--- src/rtl/hazard_ctrl_if.sv ---
// Signal bundle between the pipeline and hazard_ctrl: ID/EX and IF/ID hazard inputs,
// stall/flush/bubble/hold controls and the stall statistics counter.
interface hazard_ctrl_if #(
  parameter int unsigned CNT_W = 16
);
  logic             IDEX_MemRead_i;
  logic [4:0]       IDEX_RT_i;
  logic             IDEX_mul_i;
  logic [4:0]       IFID_RS_i;
  logic [4:0]       IFID_RT_i;
  logic             Branch_taken_i;
  logic             PC_write_o;
  logic             IFID_write_o;
  logic             IFID_flush_o;
  logic             IDEX_bubble_o;
  logic             IDEX_hold_o;
  logic             mul_busy_o;
  logic [CNT_W-1:0] stall_cnt_o;

  modport master (
    output IDEX_MemRead_i, IDEX_RT_i, IDEX_mul_i, IFID_RS_i, IFID_RT_i, Branch_taken_i,
    input  PC_write_o, IFID_write_o, IFID_flush_o, IDEX_bubble_o, IDEX_hold_o,
           mul_busy_o, stall_cnt_o
  );

  modport slave (
    input  IDEX_MemRead_i, IDEX_RT_i, IDEX_mul_i, IFID_RS_i, IFID_RT_i, Branch_taken_i,
    output PC_write_o, IFID_write_o, IFID_flush_o, IDEX_bubble_o, IDEX_hold_o,
           mul_busy_o, stall_cnt_o
  );
endinterface

--- src/rtl/hazard_ctrl.sv ---
// Hazard/stall controller for the 5-stage MIPS core: multiply occupancy, load-use, branch flush.
// Optional saturating stall counter enabled by defining HAZARD_STATS_EN.
module hazard_ctrl #(
  parameter int unsigned MUL_LAT = 4,
  parameter int unsigned CNT_W   = 16
) (
  input logic           clk_i,
  input logic           rst_i,
  hazard_ctrl_if.slave  bus
);

  typedef enum logic [0:0] {
    RUN  = 1'b0,
    BUSY = 1'b1
  } state_t;

  localparam logic [3:0] MCNT_INIT = 4'(MUL_LAT - 2);

  state_t     state_q, state_d;
  logic [3:0] mcnt_q, mcnt_d;
  logic       mul_stall_s;
  logic       load_use_s;
  logic       pc_write_s;
  logic       ifid_write_s;
  logic       ifid_flush_s;
  logic       idex_bubble_s;
  logic       idex_hold_s;

  // State and multiply countdown registers.
  always_ff @(posedge clk_i or posedge rst_i) begin
    if (rst_i) begin
      state_q <= RUN;
      mcnt_q  <= 4'd0;
    end else begin
      state_q <= state_d;
      mcnt_q  <= mcnt_d;
    end
  end

  // Next state; the release cycle (BUSY, mcnt==0) does not stall and ignores IDEX_mul_i.
  always_comb begin
    state_d     = state_q;
    mcnt_d      = mcnt_q;
    mul_stall_s = 1'b0;
    case (state_q)
      RUN: begin
        if (bus.IDEX_mul_i) begin
          mul_stall_s = 1'b1;
          state_d     = BUSY;
          mcnt_d      = MCNT_INIT;
        end else begin
          state_d = RUN;
        end
      end
      BUSY: begin
        if (mcnt_q != 4'd0) begin
          mul_stall_s = 1'b1;
          mcnt_d      = mcnt_q - 4'd1;
        end else begin
          state_d = RUN;
        end
      end
      default: begin
        state_d = RUN;
        mcnt_d  = 4'd0;
      end
    endcase
  end

  assign load_use_s = bus.IDEX_MemRead_i && (bus.IDEX_RT_i != 5'd0) &&
                      ((bus.IDEX_RT_i == bus.IFID_RS_i) || (bus.IDEX_RT_i == bus.IFID_RT_i));

  // Output priority: reset, then multiply stall, then load-use bubble, then branch flush.
  always_comb begin
    pc_write_s    = 1'b1;
    ifid_write_s  = 1'b1;
    ifid_flush_s  = 1'b0;
    idex_bubble_s = 1'b0;
    idex_hold_s   = 1'b0;
    if (rst_i) begin
      pc_write_s   = 1'b0;
      ifid_write_s = 1'b0;
    end else if (mul_stall_s) begin
      pc_write_s   = 1'b0;
      ifid_write_s = 1'b0;
      idex_hold_s  = 1'b1;
    end else if (load_use_s) begin
      pc_write_s    = 1'b0;
      ifid_write_s  = 1'b0;
      idex_bubble_s = 1'b1;
    end else begin
      ifid_flush_s = bus.Branch_taken_i;
    end
  end

  assign bus.PC_write_o    = pc_write_s;
  assign bus.IFID_write_o  = ifid_write_s;
  assign bus.IFID_flush_o  = ifid_flush_s;
  assign bus.IDEX_bubble_o = idex_bubble_s;
  assign bus.IDEX_hold_o   = idex_hold_s;
  assign bus.mul_busy_o    = (state_q == BUSY);

`ifdef HAZARD_STATS_EN
  logic [CNT_W-1:0] stall_cnt_q;

  // Saturating count of cycles in which the PC was frozen.
  always_ff @(posedge clk_i or posedge rst_i) begin
    if (rst_i) begin
      stall_cnt_q <= {CNT_W{1'b0}};
    end else if (!pc_write_s && (stall_cnt_q != {CNT_W{1'b1}})) begin
      stall_cnt_q <= stall_cnt_q + CNT_W'(1);
    end else begin
      stall_cnt_q <= stall_cnt_q;
    end
  end

  assign bus.stall_cnt_o = stall_cnt_q;
`else
  assign bus.stall_cnt_o = {CNT_W{1'b0}};
`endif

endmodule

--- src/flat_wrapper.sv ---
// flat-port wrapper written by rule: the top's interface ports become plain ports
module hazard_ctrl_flat 
#(
  parameter int unsigned MUL_LAT = 4,
  parameter int unsigned CNT_W   = 16
)
  (clk_i, rst_i, bus_IDEX_MemRead_i, bus_IDEX_RT_i, bus_IDEX_mul_i, bus_IFID_RS_i, bus_IFID_RT_i, bus_Branch_taken_i, bus_PC_write_o, bus_IFID_write_o, bus_IFID_flush_o, bus_IDEX_bubble_o, bus_IDEX_hold_o, bus_mul_busy_o, bus_stall_cnt_o);
  hazard_ctrl_if #(.CNT_W(CNT_W)) bus_i ();
  input logic clk_i;
  input logic rst_i;
  input wire logic [$bits(bus_i.IDEX_MemRead_i)-1:0] bus_IDEX_MemRead_i;
  input wire logic [$bits(bus_i.IDEX_RT_i)-1:0] bus_IDEX_RT_i;
  input wire logic [$bits(bus_i.IDEX_mul_i)-1:0] bus_IDEX_mul_i;
  input wire logic [$bits(bus_i.IFID_RS_i)-1:0] bus_IFID_RS_i;
  input wire logic [$bits(bus_i.IFID_RT_i)-1:0] bus_IFID_RT_i;
  input wire logic [$bits(bus_i.Branch_taken_i)-1:0] bus_Branch_taken_i;
  output wire logic [$bits(bus_i.PC_write_o)-1:0] bus_PC_write_o;
  output wire logic [$bits(bus_i.IFID_write_o)-1:0] bus_IFID_write_o;
  output wire logic [$bits(bus_i.IFID_flush_o)-1:0] bus_IFID_flush_o;
  output wire logic [$bits(bus_i.IDEX_bubble_o)-1:0] bus_IDEX_bubble_o;
  output wire logic [$bits(bus_i.IDEX_hold_o)-1:0] bus_IDEX_hold_o;
  output wire logic [$bits(bus_i.mul_busy_o)-1:0] bus_mul_busy_o;
  output wire logic [$bits(bus_i.stall_cnt_o)-1:0] bus_stall_cnt_o;
  assign bus_i.IDEX_MemRead_i = bus_IDEX_MemRead_i;
  assign bus_i.IDEX_RT_i = bus_IDEX_RT_i;
  assign bus_i.IDEX_mul_i = bus_IDEX_mul_i;
  assign bus_i.IFID_RS_i = bus_IFID_RS_i;
  assign bus_i.IFID_RT_i = bus_IFID_RT_i;
  assign bus_i.Branch_taken_i = bus_Branch_taken_i;
  assign bus_PC_write_o = bus_i.PC_write_o;
  assign bus_IFID_write_o = bus_i.IFID_write_o;
  assign bus_IFID_flush_o = bus_i.IFID_flush_o;
  assign bus_IDEX_bubble_o = bus_i.IDEX_bubble_o;
  assign bus_IDEX_hold_o = bus_i.IDEX_hold_o;
  assign bus_mul_busy_o = bus_i.mul_busy_o;
  assign bus_stall_cnt_o = bus_i.stall_cnt_o;
  hazard_ctrl #(.MUL_LAT(MUL_LAT), .CNT_W(CNT_W)) u_core (.clk_i(clk_i), .rst_i(rst_i), .bus(bus_i));
endmodule
--- config.mk ---
export PLATFORM = ihp-sg13g2
export DESIGN_NAME = hazard_ctrl_flat
export DESIGN_NICKNAME = d
export VERILOG_FILES = /design/src/rtl/hazard_ctrl_if.sv /design/src/rtl/hazard_ctrl.sv /design/src/flat_wrapper.sv
export SDC_FILE = /design/constraint.sdc
export NUM_CORES = 1
export LEC_CHECK = 0
export ABC_AREA = 1
export BUFFER_PORTS_ARGS = -buffer_cell sg13g2_buf_2
export CAP_MARGIN = 25
export CORE_AREA = 24 24 87 90
export CTS_BUF_LIST = sg13g2_buf_4 sg13g2_buf_8
export DETAILED_ROUTE_END_ITERATION = 7
export DIE_AREA = 0 0 111 114
export PLACE_DENSITY = 0.49
export SLEW_MARGIN = 20
export SYNTH_ARGS = -nofsm -noshare
export SYNTH_HDL_FRONTEND = slang
export SYNTH_SLANG_ARGS = --single-unit
--- constraint.sdc ---
create_clock -name clk_i -period 0.94 [get_ports clk_i]
set_input_delay 0.047 -clock clk_i [delete_from_list [all_inputs] [get_ports clk_i]]
set_output_delay 0.047 -clock clk_i [all_outputs]
set_load 0.05 [all_outputs]
Word level (Yosys, flattened, before mapping):

Index checks and enable logic that the tools add are counted.

* register bits: 5
* input port bits: 20
* output and inout bits: 22
* logic and storage cells: 31

* $add $sub $neg: 1
* eq/ne operators: 4
* mux-type cells: 17
* bitwise gates (word level): 1
* reductions and logical operators: 6

Operators by type and width (number)
* 2-to-1 mux 1 bit: 13
* == test 5 bit: 2
* 2-to-1 mux 4 bit: 2
* case mux 4 bit (2 select lines): 1
* nonzero test 5 bit: 1
* inequality test 2 bit, second input constant: 2
* nonzero test 4 bit: 1
* subtractor 4 x 1 -> 4 bit, second input constant: 1
* logical AND 1 bit: 2
* case mux 1 bit (2 select lines): 1
* AND reduction 2 bit: 1
* logical OR 1 bit: 1
* inverter 1 bit: 1

Logic depth before layout (Yosys ltp):

Gate-level depths: netlist of the first run.

* depth after elaboration: 6
* gate-level depth with buffers: 9
* mapped depth without buffers: 8

Worst setup path after synthesis of the first run:

OpenSTA, ideal clock, no wires.

* path type: register to output
* start point: register u_core.state_q, in the netlist u_core.bus.mul_busy_o
* end point: output port bus_PC_write_o
* arrival time: 1.171 ns
* data required time: 0.893 ns
* path slack: -0.278 ns
* stages on the path, launching flop included: 10
* buffers on the path: 1
* cells stage by stage: dfrbpq_1 > inv_1 > nand2_1 > inv_1 > nor2_2 > inv_2 > nor2_2 > nand2_2 > inv_1 > buf_1

* cells in the longest elaborated chain, start to end: 4

RTL lines
* start, declared: line hazard_ctrl.sv:19 `state_t state_q, state_d;`
* start signal, assigned: line hazard_ctrl.sv:35 `state_q <= state_d;`
* inverter 1 bit: line hazard_ctrl.sv:45 `case (state_q)`
* case mux 1 bit (2 select lines) *: line hazard_ctrl.sv:45
* named net u_core.mul_stall_s: line hazard_ctrl.sv:21 `logic mul_stall_s;`
* 2-to-1 mux 1 bit * (2 in a row)
* end, declared: line flat_wrapper.sv:17 `output wire logic [$bits(bus_i.PC_write_o)-1:0] bus_PC_write_o;`

Mark *: on every way through the listed nets, which the timed path passes. The rest lies on a longest branch.

Worst setup path in the final report of the first run:

* start point: register u_core.mcnt_q[1]
* end point: output port bus_IFID_flush_o

* cells in the longest elaborated chain, start to end: 5

RTL lines
* start, declared: line hazard_ctrl.sv:20 `logic [3:0] mcnt_q, mcnt_d;`
* start signal, assigned: line hazard_ctrl.sv:36 `mcnt_q <= mcnt_d;`
* nonzero test 4 bit: line hazard_ctrl.sv:56 `if (mcnt_q != 4'd0) begin`
* 2-to-1 mux 1 bit: line hazard_ctrl.sv:56
* case mux 1 bit (2 select lines): line hazard_ctrl.sv:45
* named net u_core.mul_stall_s: line hazard_ctrl.sv:21
* 2-to-1 mux 1 bit: line hazard_ctrl.sv:83 `end else if (mul_stall_s) begin`
* 2-to-1 mux 1 bit: line hazard_ctrl.sv:80 `if (rst_i) begin`
* end, declared: line flat_wrapper.sv:19 `output wire logic [$bits(bus_i.IFID_flush_o)-1:0] bus_IFID_flush_o;`

The timed path passes the listed nets, and every way through them passes these cells.

==> qor.txt, run 1 <==
Clock Skews - 0.000700 ns
# DRC - 0
Die footprint - 12,700 um^2
CP arrival - 0.96 ns
Metal4 Track Usage GR - 0
Detailed Place HPWL - 2090 um
Routability Congestion - 0.539
Die Y - 114 um
Cell family with most CP delay - simple AND/OR/NAND/NOR gates
TNS Setup - -0.206 ns
Seq/Total Area, Yosys - 0.288
DP Cell Count - 100
Synth unique cells - 20
Hold violation count in the final report - 0
GRT overflow - 0
CTS Buf Count - 3
Share of cells above drive strength 1 - 0.396
Max-fanout violation count - 0
Setup crit start kind - flip-flop
Antenna violations before repair - 0
Synthesized instance count - 73
Crit Path Class - reg -> out
Leak - 164 nW
Crit path launch - u_core.mcnt_q[1]
Net Sw Frac - 0.371
Layout area overhead - 51.8%
CP max-delay cell - dfrbpq_2
Most frequent CP cell - nor2_2
GR Util Metal3 - 0.0512
R2R depth - 5
Cell Pwr Density - 1070 nW/um^2
Starting density of the core - 0.224
Largest net degree at the start of global routing - 6
Final worst slack - -0.0720 ns
Cells along the critical path - nor3_2 -> a21oi_2 -> nor2_2 -> inv_2 -> nor2_2 -> nand2_2 -> nor2b_2 -> buf_8
Internal power - 0.866 mW
Worst path bufs/invs - 2
Max-slew headroom - 0.945
Initial DRC Count - 15
Gr busiest metal - Metal2
Flop2flop setup slack - 0.14 ns
Commonest non-fill, non-tap cell in the layout - buf_2
Logic pwr share - 0.545
H-tree levels - 1
# IOs - 42
Final period util - 1.08
Mapped Avg Cell Area - 11.7 um^2
Clock sink total - 5
1st-pass router iterations - 4
FF-to-FF End - u_core.mcnt_q[1]
Synth area leaders - dfrbpq_1 (29%), buf_1 (14%), xnor2_1 (12%)
Metal2 Usage GRT - 0.0571
Syn Std Cell Area - 851 um^2
PortBufs - 25
Final nets - 127
Main combinational cell family by area after synthesis - simple AND/OR/NAND/NOR gates
Root buffer cell - buf_4
Cell taking the most area after synthesis - dfrbpq_1
Worst Setup End Kind - output port
Post-synthesis mux area share - 0
Flop pwr share - 0.324
Max Cap Viol - 0
Hold crit path type - in -> reg
RSZ-0062 raised after global routing - true
Post-synth top area share - 0.288
Max Root-Sink Buffers - 2
Compound-cell area share of the yosys netlist - 0.0853
Fmax achieved - 988 MHz
Most frequent cells in the layout - buf_2 (20), tielo (16), nand2_1 (10)
GRT Total Usage - 0.0270
Clock Power Share - 0.131
Worst EP required - 0.89 ns
Utilization after layout - 0.340
WHS - 0.123 ns
Total power - 1.38 mW
Die width - 111 um
Vias in the first global route - 497
Simple-Gate Fraction of Synth Area - 0.249
Vias/cell - 4.17
Number of tap instances - 0
Critical path depth in cells - 8
R2r startpoint - u_core.mcnt_q[1]
Non-Filler Instances - 106
Min cycle time layout - 1.01 ns
Critical path fanouts, max - 3
Final Max Tran Viols - 0
CTS tree - built
Violated checks - setup timing
Outcome - complete, but fails checks
Sw Pwr - 0.512 mW
FP Rows - 16
CP Capture Point - bus_IFID_flush_o
XOR/XNOR Fraction of Synth Area - 0.171
Worst-path clk slew - 0.03 ns
Slowest stage delay, CP - 0.19 ns
Core box area - 3800 um^2
#FFs+latches synth - 5
DR WL/cell - 22.1 um
Antenna-violating nets left - 0
Vias - 442
Warning count from the yosys run - 1
Fillers - 266
First-pass GRT wire length - 3450 um
Antenna diodes - 0
Pin slew with the least headroom to its limit - 0.137 ns
Clk Latency, worst-skew pair - 0.16 ns
Final-report setup violation count - 4
Worst ir drop on vdd - 6.95 mV
Wirelength, routed - 2340 um
Yosys cell counts (all sizes together):
cell type,count
buf,17
nand2,11
nor2,9
inv,8
xnor2,7
dfrbpq,5
a21oi,4
xor2,3
nor2b,2
nor3,2
o21ai,2
a21o,1
nand2b,1
tielo,1
state kept, by name (all words and copies together), names as in the netlist:
register and cells:
u_core.bus.mul_busy_o 1, u_core.mcnt_q 4
metrics by stage:
step                      area [um^2]  setup slack, ns
after floorplan                   987          0.00634
after global placement           1100           0.0624
after CTS                        1240          -0.0851
final                            1290          -0.0720
after detailed placement         1100           0.0465
after global routing             1290           -0.159
power groups by stage:
stage / Combinational (mW) / Clock [mW] / Sequential, mW
5_1_grt: 0.814 / 0.201 / 0.453
6_report: 0.750 / 0.181 / 0.447
3_5_place_dp: 0.581 / 0 / 0.443
4_1_cts: 0.683 / 0.186 / 0.444
2_1_floorplan: 0.413 / 0 / 0.480
3_3_place_gp: 0.581 / 0 / 0.442
what timing repair did:
item,in CTS,in global routing
gates resized for setup,10,6
pin swaps,1,3
endpoints found under the setup margin,5,5
setup buffers,1,1
endpoints found under the hold margin,0,0
hold buffers,0,0
per-layer routing:
layer | wire length, um | vias up | share of wire
Metal1 | - | 259 | -
Metal4 | 1 | 0 | 0.00043
Metal5 | 0 | - | 0
Metal2 | 1120 | 181 | 0.48
Metal3 | 1220 | 2 | 0.52
area by class of cell:
class                      instances  area [um^2]  area share
clock buffer                       3         43.5      0.0337
clock inverter                     1         5.44     0.00421
inverter                           8         52.6      0.0407
multi-input combinational         42          437       0.338
sequential                         5          250       0.194
tie                               16          116      0.0899
timing repair buffer              31          386       0.299
worst register-to-register path, stage by stage (launching register included):
cell	delay, ns
dfrbpq_2	0.19
nor3_2	0.11
a21oi_2	0.09
buf_1	0.09
a21o_1	0.12
nand2b_1	0.08
how the worst min path moves through the flow:
stage	startpoint	end	cells after the start
6_report	bus_IDEX_mul_i	u_core.mcnt_q[3]	4
5_1_grt	bus_IDEX_mul_i	u_core.mcnt_q[3]	4
4_1_cts	bus_IDEX_mul_i	u_core.mcnt_q[3]	4
3_5_place_dp	bus_IDEX_mul_i	u_core.mcnt_q[3]	4
3_3_place_gp	bus_IDEX_mul_i	u_core.mcnt_q[3]	4
2_1_floorplan	bus_IDEX_mul_i	u_core.mcnt_q[3]	3
cells by family (layout without fill, tap and decap cells):
kind of cell / Yosys count / in the layout
xor+xnor: 10 / 10
other cells: 1 / 16
buf+inv: 25 / 43
flops: 5 / 5
compound gates: 7 / 7
simple gates: 25 / 25
Note: power is estimated with default switching activity, not from simulation.
==> run 2, diff against run 1 <==
--- a/config.mk
+++ b/config.mk
@@ -5,7 +5,6 @@
 export SDC_FILE = /design/constraint.sdc
 export NUM_CORES = 1
 export LEC_CHECK = 0
-export ABC_AREA = 1
 export BUFFER_PORTS_ARGS = -buffer_cell sg13g2_buf_2
 export CAP_MARGIN = 25
 export CORE_AREA = 24 24 87 90
==> constraint.sdc (replaced) <==
create_clock -name clk_i -period 0.94 [get_ports clk_i]
set_input_delay 0.047 -clock clk_i [delete_from_list [all_inputs] [get_ports clk_i]]
set_output_delay 0.047 -clock clk_i [all_outputs]
set_load 0.02 [all_outputs]
==> qor.txt, run 2 <==
Hold violation count in the final report - 0
Cells along the critical path - nor2_2 -> nand3_1 -> a21oi_2 -> nor2b_2 -> buf_2
Largest net degree at the start of global routing - 7
GRT overflow - 0
Hold Crit Endpoint - u_core.bus.mul_busy_o
Die footprint - 12,700 um^2
First-pass GRT wire length - 3580 um
Wirelength, routed - 2460 um
# IOs - 42
Max Cap Viol - 0
DR WL/cell - 24.4 um
Die width - 111 um
Clk Latency, worst-skew pair - 0.16 ns
Largest Register - u_core.mcnt_q
CTS Buf Count - 3
RSZ-0062 raised after global routing - true
Top-count cell post-synth - buf_1
Worst Setup End Kind - output port
Initial DRC Count - 20
Synthesized instance count - 69
Worst EP required - 0.89 ns
Vias in the first global route - 511
Mapped Avg Cell Area - 12.3 um^2
Detailed Place HPWL - 2180 um
Flop2flop setup slack - 0.24 ns
Logic pwr share - 0.436
Synth cell count leaders - buf_1 (17), nor2_1 (7), xor2_1 (6)
Setup crit start kind - flip-flop
Min cycle time layout - 0.934 ns
Pin slew with the least headroom to its limit - 0.140 ns
Synth Flop Type - dfrbpq_1
Clock Skews - 0.000497 ns
CTS tree - built
Seq/Total Area, Yosys - 0.290
Outcome - finished, final reports clean
Routability Congestion - 0.561
Crit Path Class - reg -> out
Utilization after layout - 0.312
Final Max Tran Viols - 0
R2r startpoint - u_core.bus.mul_busy_o
Most frequent cells in the layout - buf_2 (25), tielo (16), inv_1 (6), xor2_1 (6)
1st-pass router iterations - 4
Warning count from the yosys run - 1
Cell Pwr Density - 872 nW/um^2
Root buffer cell - buf_4
Antenna-violating nets left - 0
Max FFs per register - 4
Final worst slack - 0.00636 ns
Placed inst area - 1070 um^2
CP max-delay cell - dfrbpq_2
Post-synth top area share - 0.290
Syn Std Cell Area - 846 um^2
CP arrival - 0.89 ns
Antenna violations before repair - 0
#FFs+latches synth - 5
Die Y - 114 um
Hold-fix buffers at CTS - 0
Cell taking the most area after synthesis - dfrbpq_1
Starting density of the core - 0.222
Core box area - 3800 um^2
H-tree levels - 1
Final nets - 122
Clock sink total - 5
Commonest non-fill, non-tap cell in the layout - buf_2
FP Rows - 16
Worst-path clk slew - 0.03 ns
Critical path fanouts, max - 4
Flop pwr share - 0.394
Share of cells above drive strength 1 - 0.406
Hold crit path type - in -> reg
PortBufs - 25
Internal power - 0.694 mW
Final period util - 0.993
Slowest stage delay, CP - 0.20 ns
Vias/cell - 4.50
Number of tap instances - 0
R2R depth - 5
Max Root-Sink Buffers - 2
Layout area overhead - 40.3%
Antenna diodes - 0
Vias - 454
Sw Pwr - 0.341 mW
Fin area - 1190 um^2
# DRC - 0
Leak - 168 nW
Max-slew headroom - 0.944
Non-Filler Instances - 101
Net Sw Frac - 0.329
FF-to-FF End - u_core.mcnt_q[2]
Worst ir drop on vdd - 2.38 mV
Max-fanout violation count - 0
GRT Total Usage - 0.0275
Fillers - 264
Pre-CTS WS - 0.0795 ns
WHS - 0.125 ns
Final-report setup violation count - 0
Hold depth - 3
Synth area leaders - dfrbpq_1 (29%), buf_1 (15%), xor2_1 (10%)
Fmax achieved - 1070 MHz
DP Cell Count - 93
Clock Power Share - 0.170
Synth unique cells - 20
HP Start - bus_IDEX_mul_i
Crit path launch - u_core.mcnt_q[2]
==> run 2: cells by family (layout without fill, tap and decap cells) <==
logic type	count (synthesis)	count (layout)	synth area share
AO/OA/AOI/OAI	9	9	0.112
other	1	16	0.00858
XOR/XNOR	10	10	0.172
flip-flops	5	5	0.290
buffers and inverters	22	39	0.178
AND/OR/NAND/NOR	22	22	0.240
==> run 2: worst max path at each step <==
stage | endpoint | slack, ns | cells after the start
floorplan | bus_PC_write_o | 0.04 | 5
global placement | bus_PC_write_o | 0.11 | 5
detailed placement | bus_IFID_write_o | 0.08 | 5
CTS | bus_IFID_write_o | 0.002 | 5
global route | bus_IFID_flush_o | -0.06 | 6
finish | bus_IFID_write_o | 0.006 | 5
==> run 2: through the flow <==
step | TNS, ns | total power, mW
2_1_floorplan | 0 | 0.662
3_3_place_gp | 0 | 0.791
3_5_place_dp | 0 | 0.795
4_1_cts | 0 | 1.02
5_1_grt | -0.215 | 1.11
6_report | 0 | 1.03
==> run 2: critical path: cells and delay by family, from the launching register on <==
family	cells	cell delay, ns
buffers and inverters	1	0.11
AOI/OAI and AO/OA	1	0.11
and+or+nand+nor	3	0.31
DFF	1	0.20
==> run 2: power by group through the flow <==
| stage | Clock, mW | Sequential (mW) | Combinational [mW] |
|---|---|---|---|
| after CTS | 0.180 | 0.403 | 0.440 |
| final | 0.176 | 0.408 | 0.451 |
| after floorplan | 0 | 0.411 | 0.250 |
| after detailed placement | 0 | 0.395 | 0.400 |
| after global routing | 0.195 | 0.413 | 0.498 |
| after global placement | 0 | 0.394 | 0.397 |
==> run 2: what timing repair did <==
| item | in CTS | in global routing |
|---|---|---|
| gates resized for setup | 6 | 3 |
| pin swaps | 2 | 5 |
| setup buffers | 0 | 4 |
| setup endpoints to repair | 4 | 4 |
==> run 2: layout make-up <==
| type | count | area [um^2] | area share |
|---|---|---|---|
| Inverter | 5 | 27.2 | 0.0229 |
| Clock inverter | 1 | 5.44 | 0.00459 |
| Tie cell | 16 | 116 | 0.0979 |
| Multi-Input combinational cell | 41 | 463 | 0.390 |
| Sequential cell | 5 | 252 | 0.213 |
| Clock buffer | 3 | 43.5 | 0.0367 |
| Timing Repair Buffer | 30 | 279 | 0.235 |
==> run 2: layer usage <==
metal	track usage	vias to the layer above	wire length [um]
Metal5	0	-	0
Metal4	0	0	39
Metal3	0.0500	7	1300
Metal2	0.0613	187	1130
Metal1	-	260	-
==> run 3, diff against run 2 <==
--- a/config.mk
+++ b/config.mk
@@ -8,7 +8,7 @@
 export BUFFER_PORTS_ARGS = -buffer_cell sg13g2_buf_2
 export CAP_MARGIN = 25
 export CORE_AREA = 24 24 87 90
-export CTS_BUF_LIST = sg13g2_buf_4 sg13g2_buf_8
+export CTS_BUF_LIST = sg13g2_buf_8
 export DETAILED_ROUTE_END_ITERATION = 7
 export DIE_AREA = 0 0 111 114
 export PLACE_DENSITY = 0.49
==> qor.txt, run 3 (same netlist as run 2, synthesis figures left out) <==
Worst EP required - 0.89 ns
Cell Pwr Density - 978 nW/um^2
Setup crit start kind - flip-flop
Worst ir drop on vdd - 2.37 mV
Fillers - 260
Crit Path Class - reg -> out
Final-report setup violation count - 0
Pin slew with the least headroom to its limit - 0.140 ns
Antenna diodes - 0
Antenna violations before repair - 0
Clock Skews - 0.000379 ns
Seq. cell area - 254 um^2
Max-slew headroom - 0.944
Number of tap instances - 0
Wirelength, routed - 2450 um
Multi-input gate area - 463 um^2
Vias in the first global route - 516
Layout area overhead - 41.2%
Max-fanout violation count - 0
Starting density of the core - 0.222
CP max-delay cell - dfrbpq_2
TNS Setup - 0 ns
Hold-fix buffers at CTS - 0
Critical path fanouts, max - 3
First-pass GRT wire length - 3600 um
Cells along the critical path - nor2_2 -> nand3_1 -> a21oi_2 -> nor2b_2 -> buf_2
Clock Power Share - 0.264
CTS Buf Count - 3
Detailed Place HPWL - 2180 um
Clock sink total - 5
CTS tree - built
Net Sw Frac - 0.305
Clk Latency, worst-skew pair - 0.12 ns
Fmax achieved - 1140 MHz
Final period util - 0.936
Largest net degree at the start of global routing - 7
Max Root-Sink Buffers - 2
Most frequent cells in the layout - buf_2 (25), tielo (16), inv_1 (6), xor2_1 (6), dfrbpq_2 (5)
Routability Congestion - 0.561
Min cycle time layout - 0.880 ns
Utilization after layout - 0.314
CP arrival - 0.83 ns
Final Max Tran Viols - 0
Slowest stage delay, CP - 0.19 ns
Logic pwr share - 0.381
Fin area - 1190 um^2
Hold violation count in the final report - 0
Initial DRC Count - 39
# DRC - 0
Gr busiest metal - Metal2
FP Rows - 16
Largest Register - u_core.mcnt_q
Final nets - 119
Vias - 462
Leak - 169 nW
Vias/cell - 4.71
GR Util Metal3 - 0.0517
RSZ-0062 raised after global routing - false
1st-pass router iterations - 4
Cell family with most CP delay - simple AND/OR/NAND/NOR gates
H-tree levels - 1
Worst-path clk slew - 0.02 ns
Internal power - 0.811 mW
Hold crit path type - in -> reg
Core box area - 3800 um^2
Max FFs per register - 4
Sw Pwr - 0.357 mW
Antenna-violating nets left - 0
GRT Total Usage - 0.0281
Root buffer cell - buf_8
Placed inst area - 1070 um^2
Commonest non-fill, non-tap cell in the layout - buf_2
Metal2 Usage GRT - 0.0617
Die Y - 114 um
Max Cap Viol - 0
Worst path bufs/invs - 1
# IOs - 42
PortBufs - 25
Metal4 Track Usage GR - 0
Die footprint - 12,700 um^2
DR WL/cell - 25.0 um
Die width - 111 um
Outcome - finished, final reports clean
Flop pwr share - 0.355
GRT overflow - 0
Worst Setup End Kind - output port
Share of cells above drive strength 1 - 0.429
run 3: changes by cell type in the layout (fill, tap and decap cells not counted), sizes merged:
cell,previous run,this run
buf,33,30
run 3: tightest hold or removal path: stages:
cell,delay (ns)
buf_2,0.07
nor2_2,0.05
nor2_1,0.05
run 3: layout make-up:
cell class | instances | share of cell area
flip-flops and latches | 5 | 0.213
repair buffers | 27 | 0.216
tie cells | 16 | 0.0973
clock inverters | 1 | 0.00456
clock buffers | 3 | 0.0593
multi-input cells | 41 | 0.388
inverters | 5 | 0.0228
run 3: path summary, 6_finish.rpt:
| check | start | endpoint | slack, ns | cells past startpoint |
|---|---|---|---|---|
| hold reg to reg | u_core.mcnt_q[3] | u_core.mcnt_q[3] | 0.31 | 2 |
| setup reg to reg | u_core.mcnt_q[1] | u_core.mcnt_q[2] | 0.23 | 5 |
| hold / removal | bus_IDEX_mul_i | u_core.bus.mul_busy_o | 0.17 | 3 |
| max in group asynchronous | rst_i | u_core.mcnt_q[1] | 0.66 | 2 |
| min in group asynchronous | rst_i | u_core.mcnt_q[2] | 0.26 | 2 |
| setup / recovery | u_core.mcnt_q[1] | bus_IFID_write_o | 0.06 | 5 |
run 3: metrics by stage:
stage	setup WS [ns]	instances	power, mW	hold slack [ns]
floorplan	0.0356	84	0.662	0.154
global placement	0.111	93	0.791	0.295
detailed placement	0.0795	93	0.795	0.284
CTS	0.0161	97	1.12	0.161
global route	0.00209	98	1.24	0.182
finish	0.0602	98	1.17	0.168
run 3: power groups by stage:
| stage | registers, mW | logic [mW] | clock network (mW) |
|---|---|---|---|
| after global placement | 0.394 | 0.397 | 0 |
| after floorplan | 0.411 | 0.250 | 0 |
| after global routing | 0.420 | 0.490 | 0.330 |
| final | 0.415 | 0.445 | 0.308 |
| after CTS | 0.397 | 0.411 | 0.313 |
| after detailed placement | 0.395 | 0.400 | 0 |
run 3: routing by layer:
metal	up-vias	wire length [um]
Metal2	197	1120
Metal1	255	-
Metal5	-	0
Metal4	0	31
Metal3	10	1300
run 3: repair_timing:
action / in CTS / in global routing
pin swaps: 0 / 5
hold endpoints to repair: 0 / 0
setup buffers: 0 / 1
resized for setup: 3 / 8
setup endpoints to repair: 4 / 4
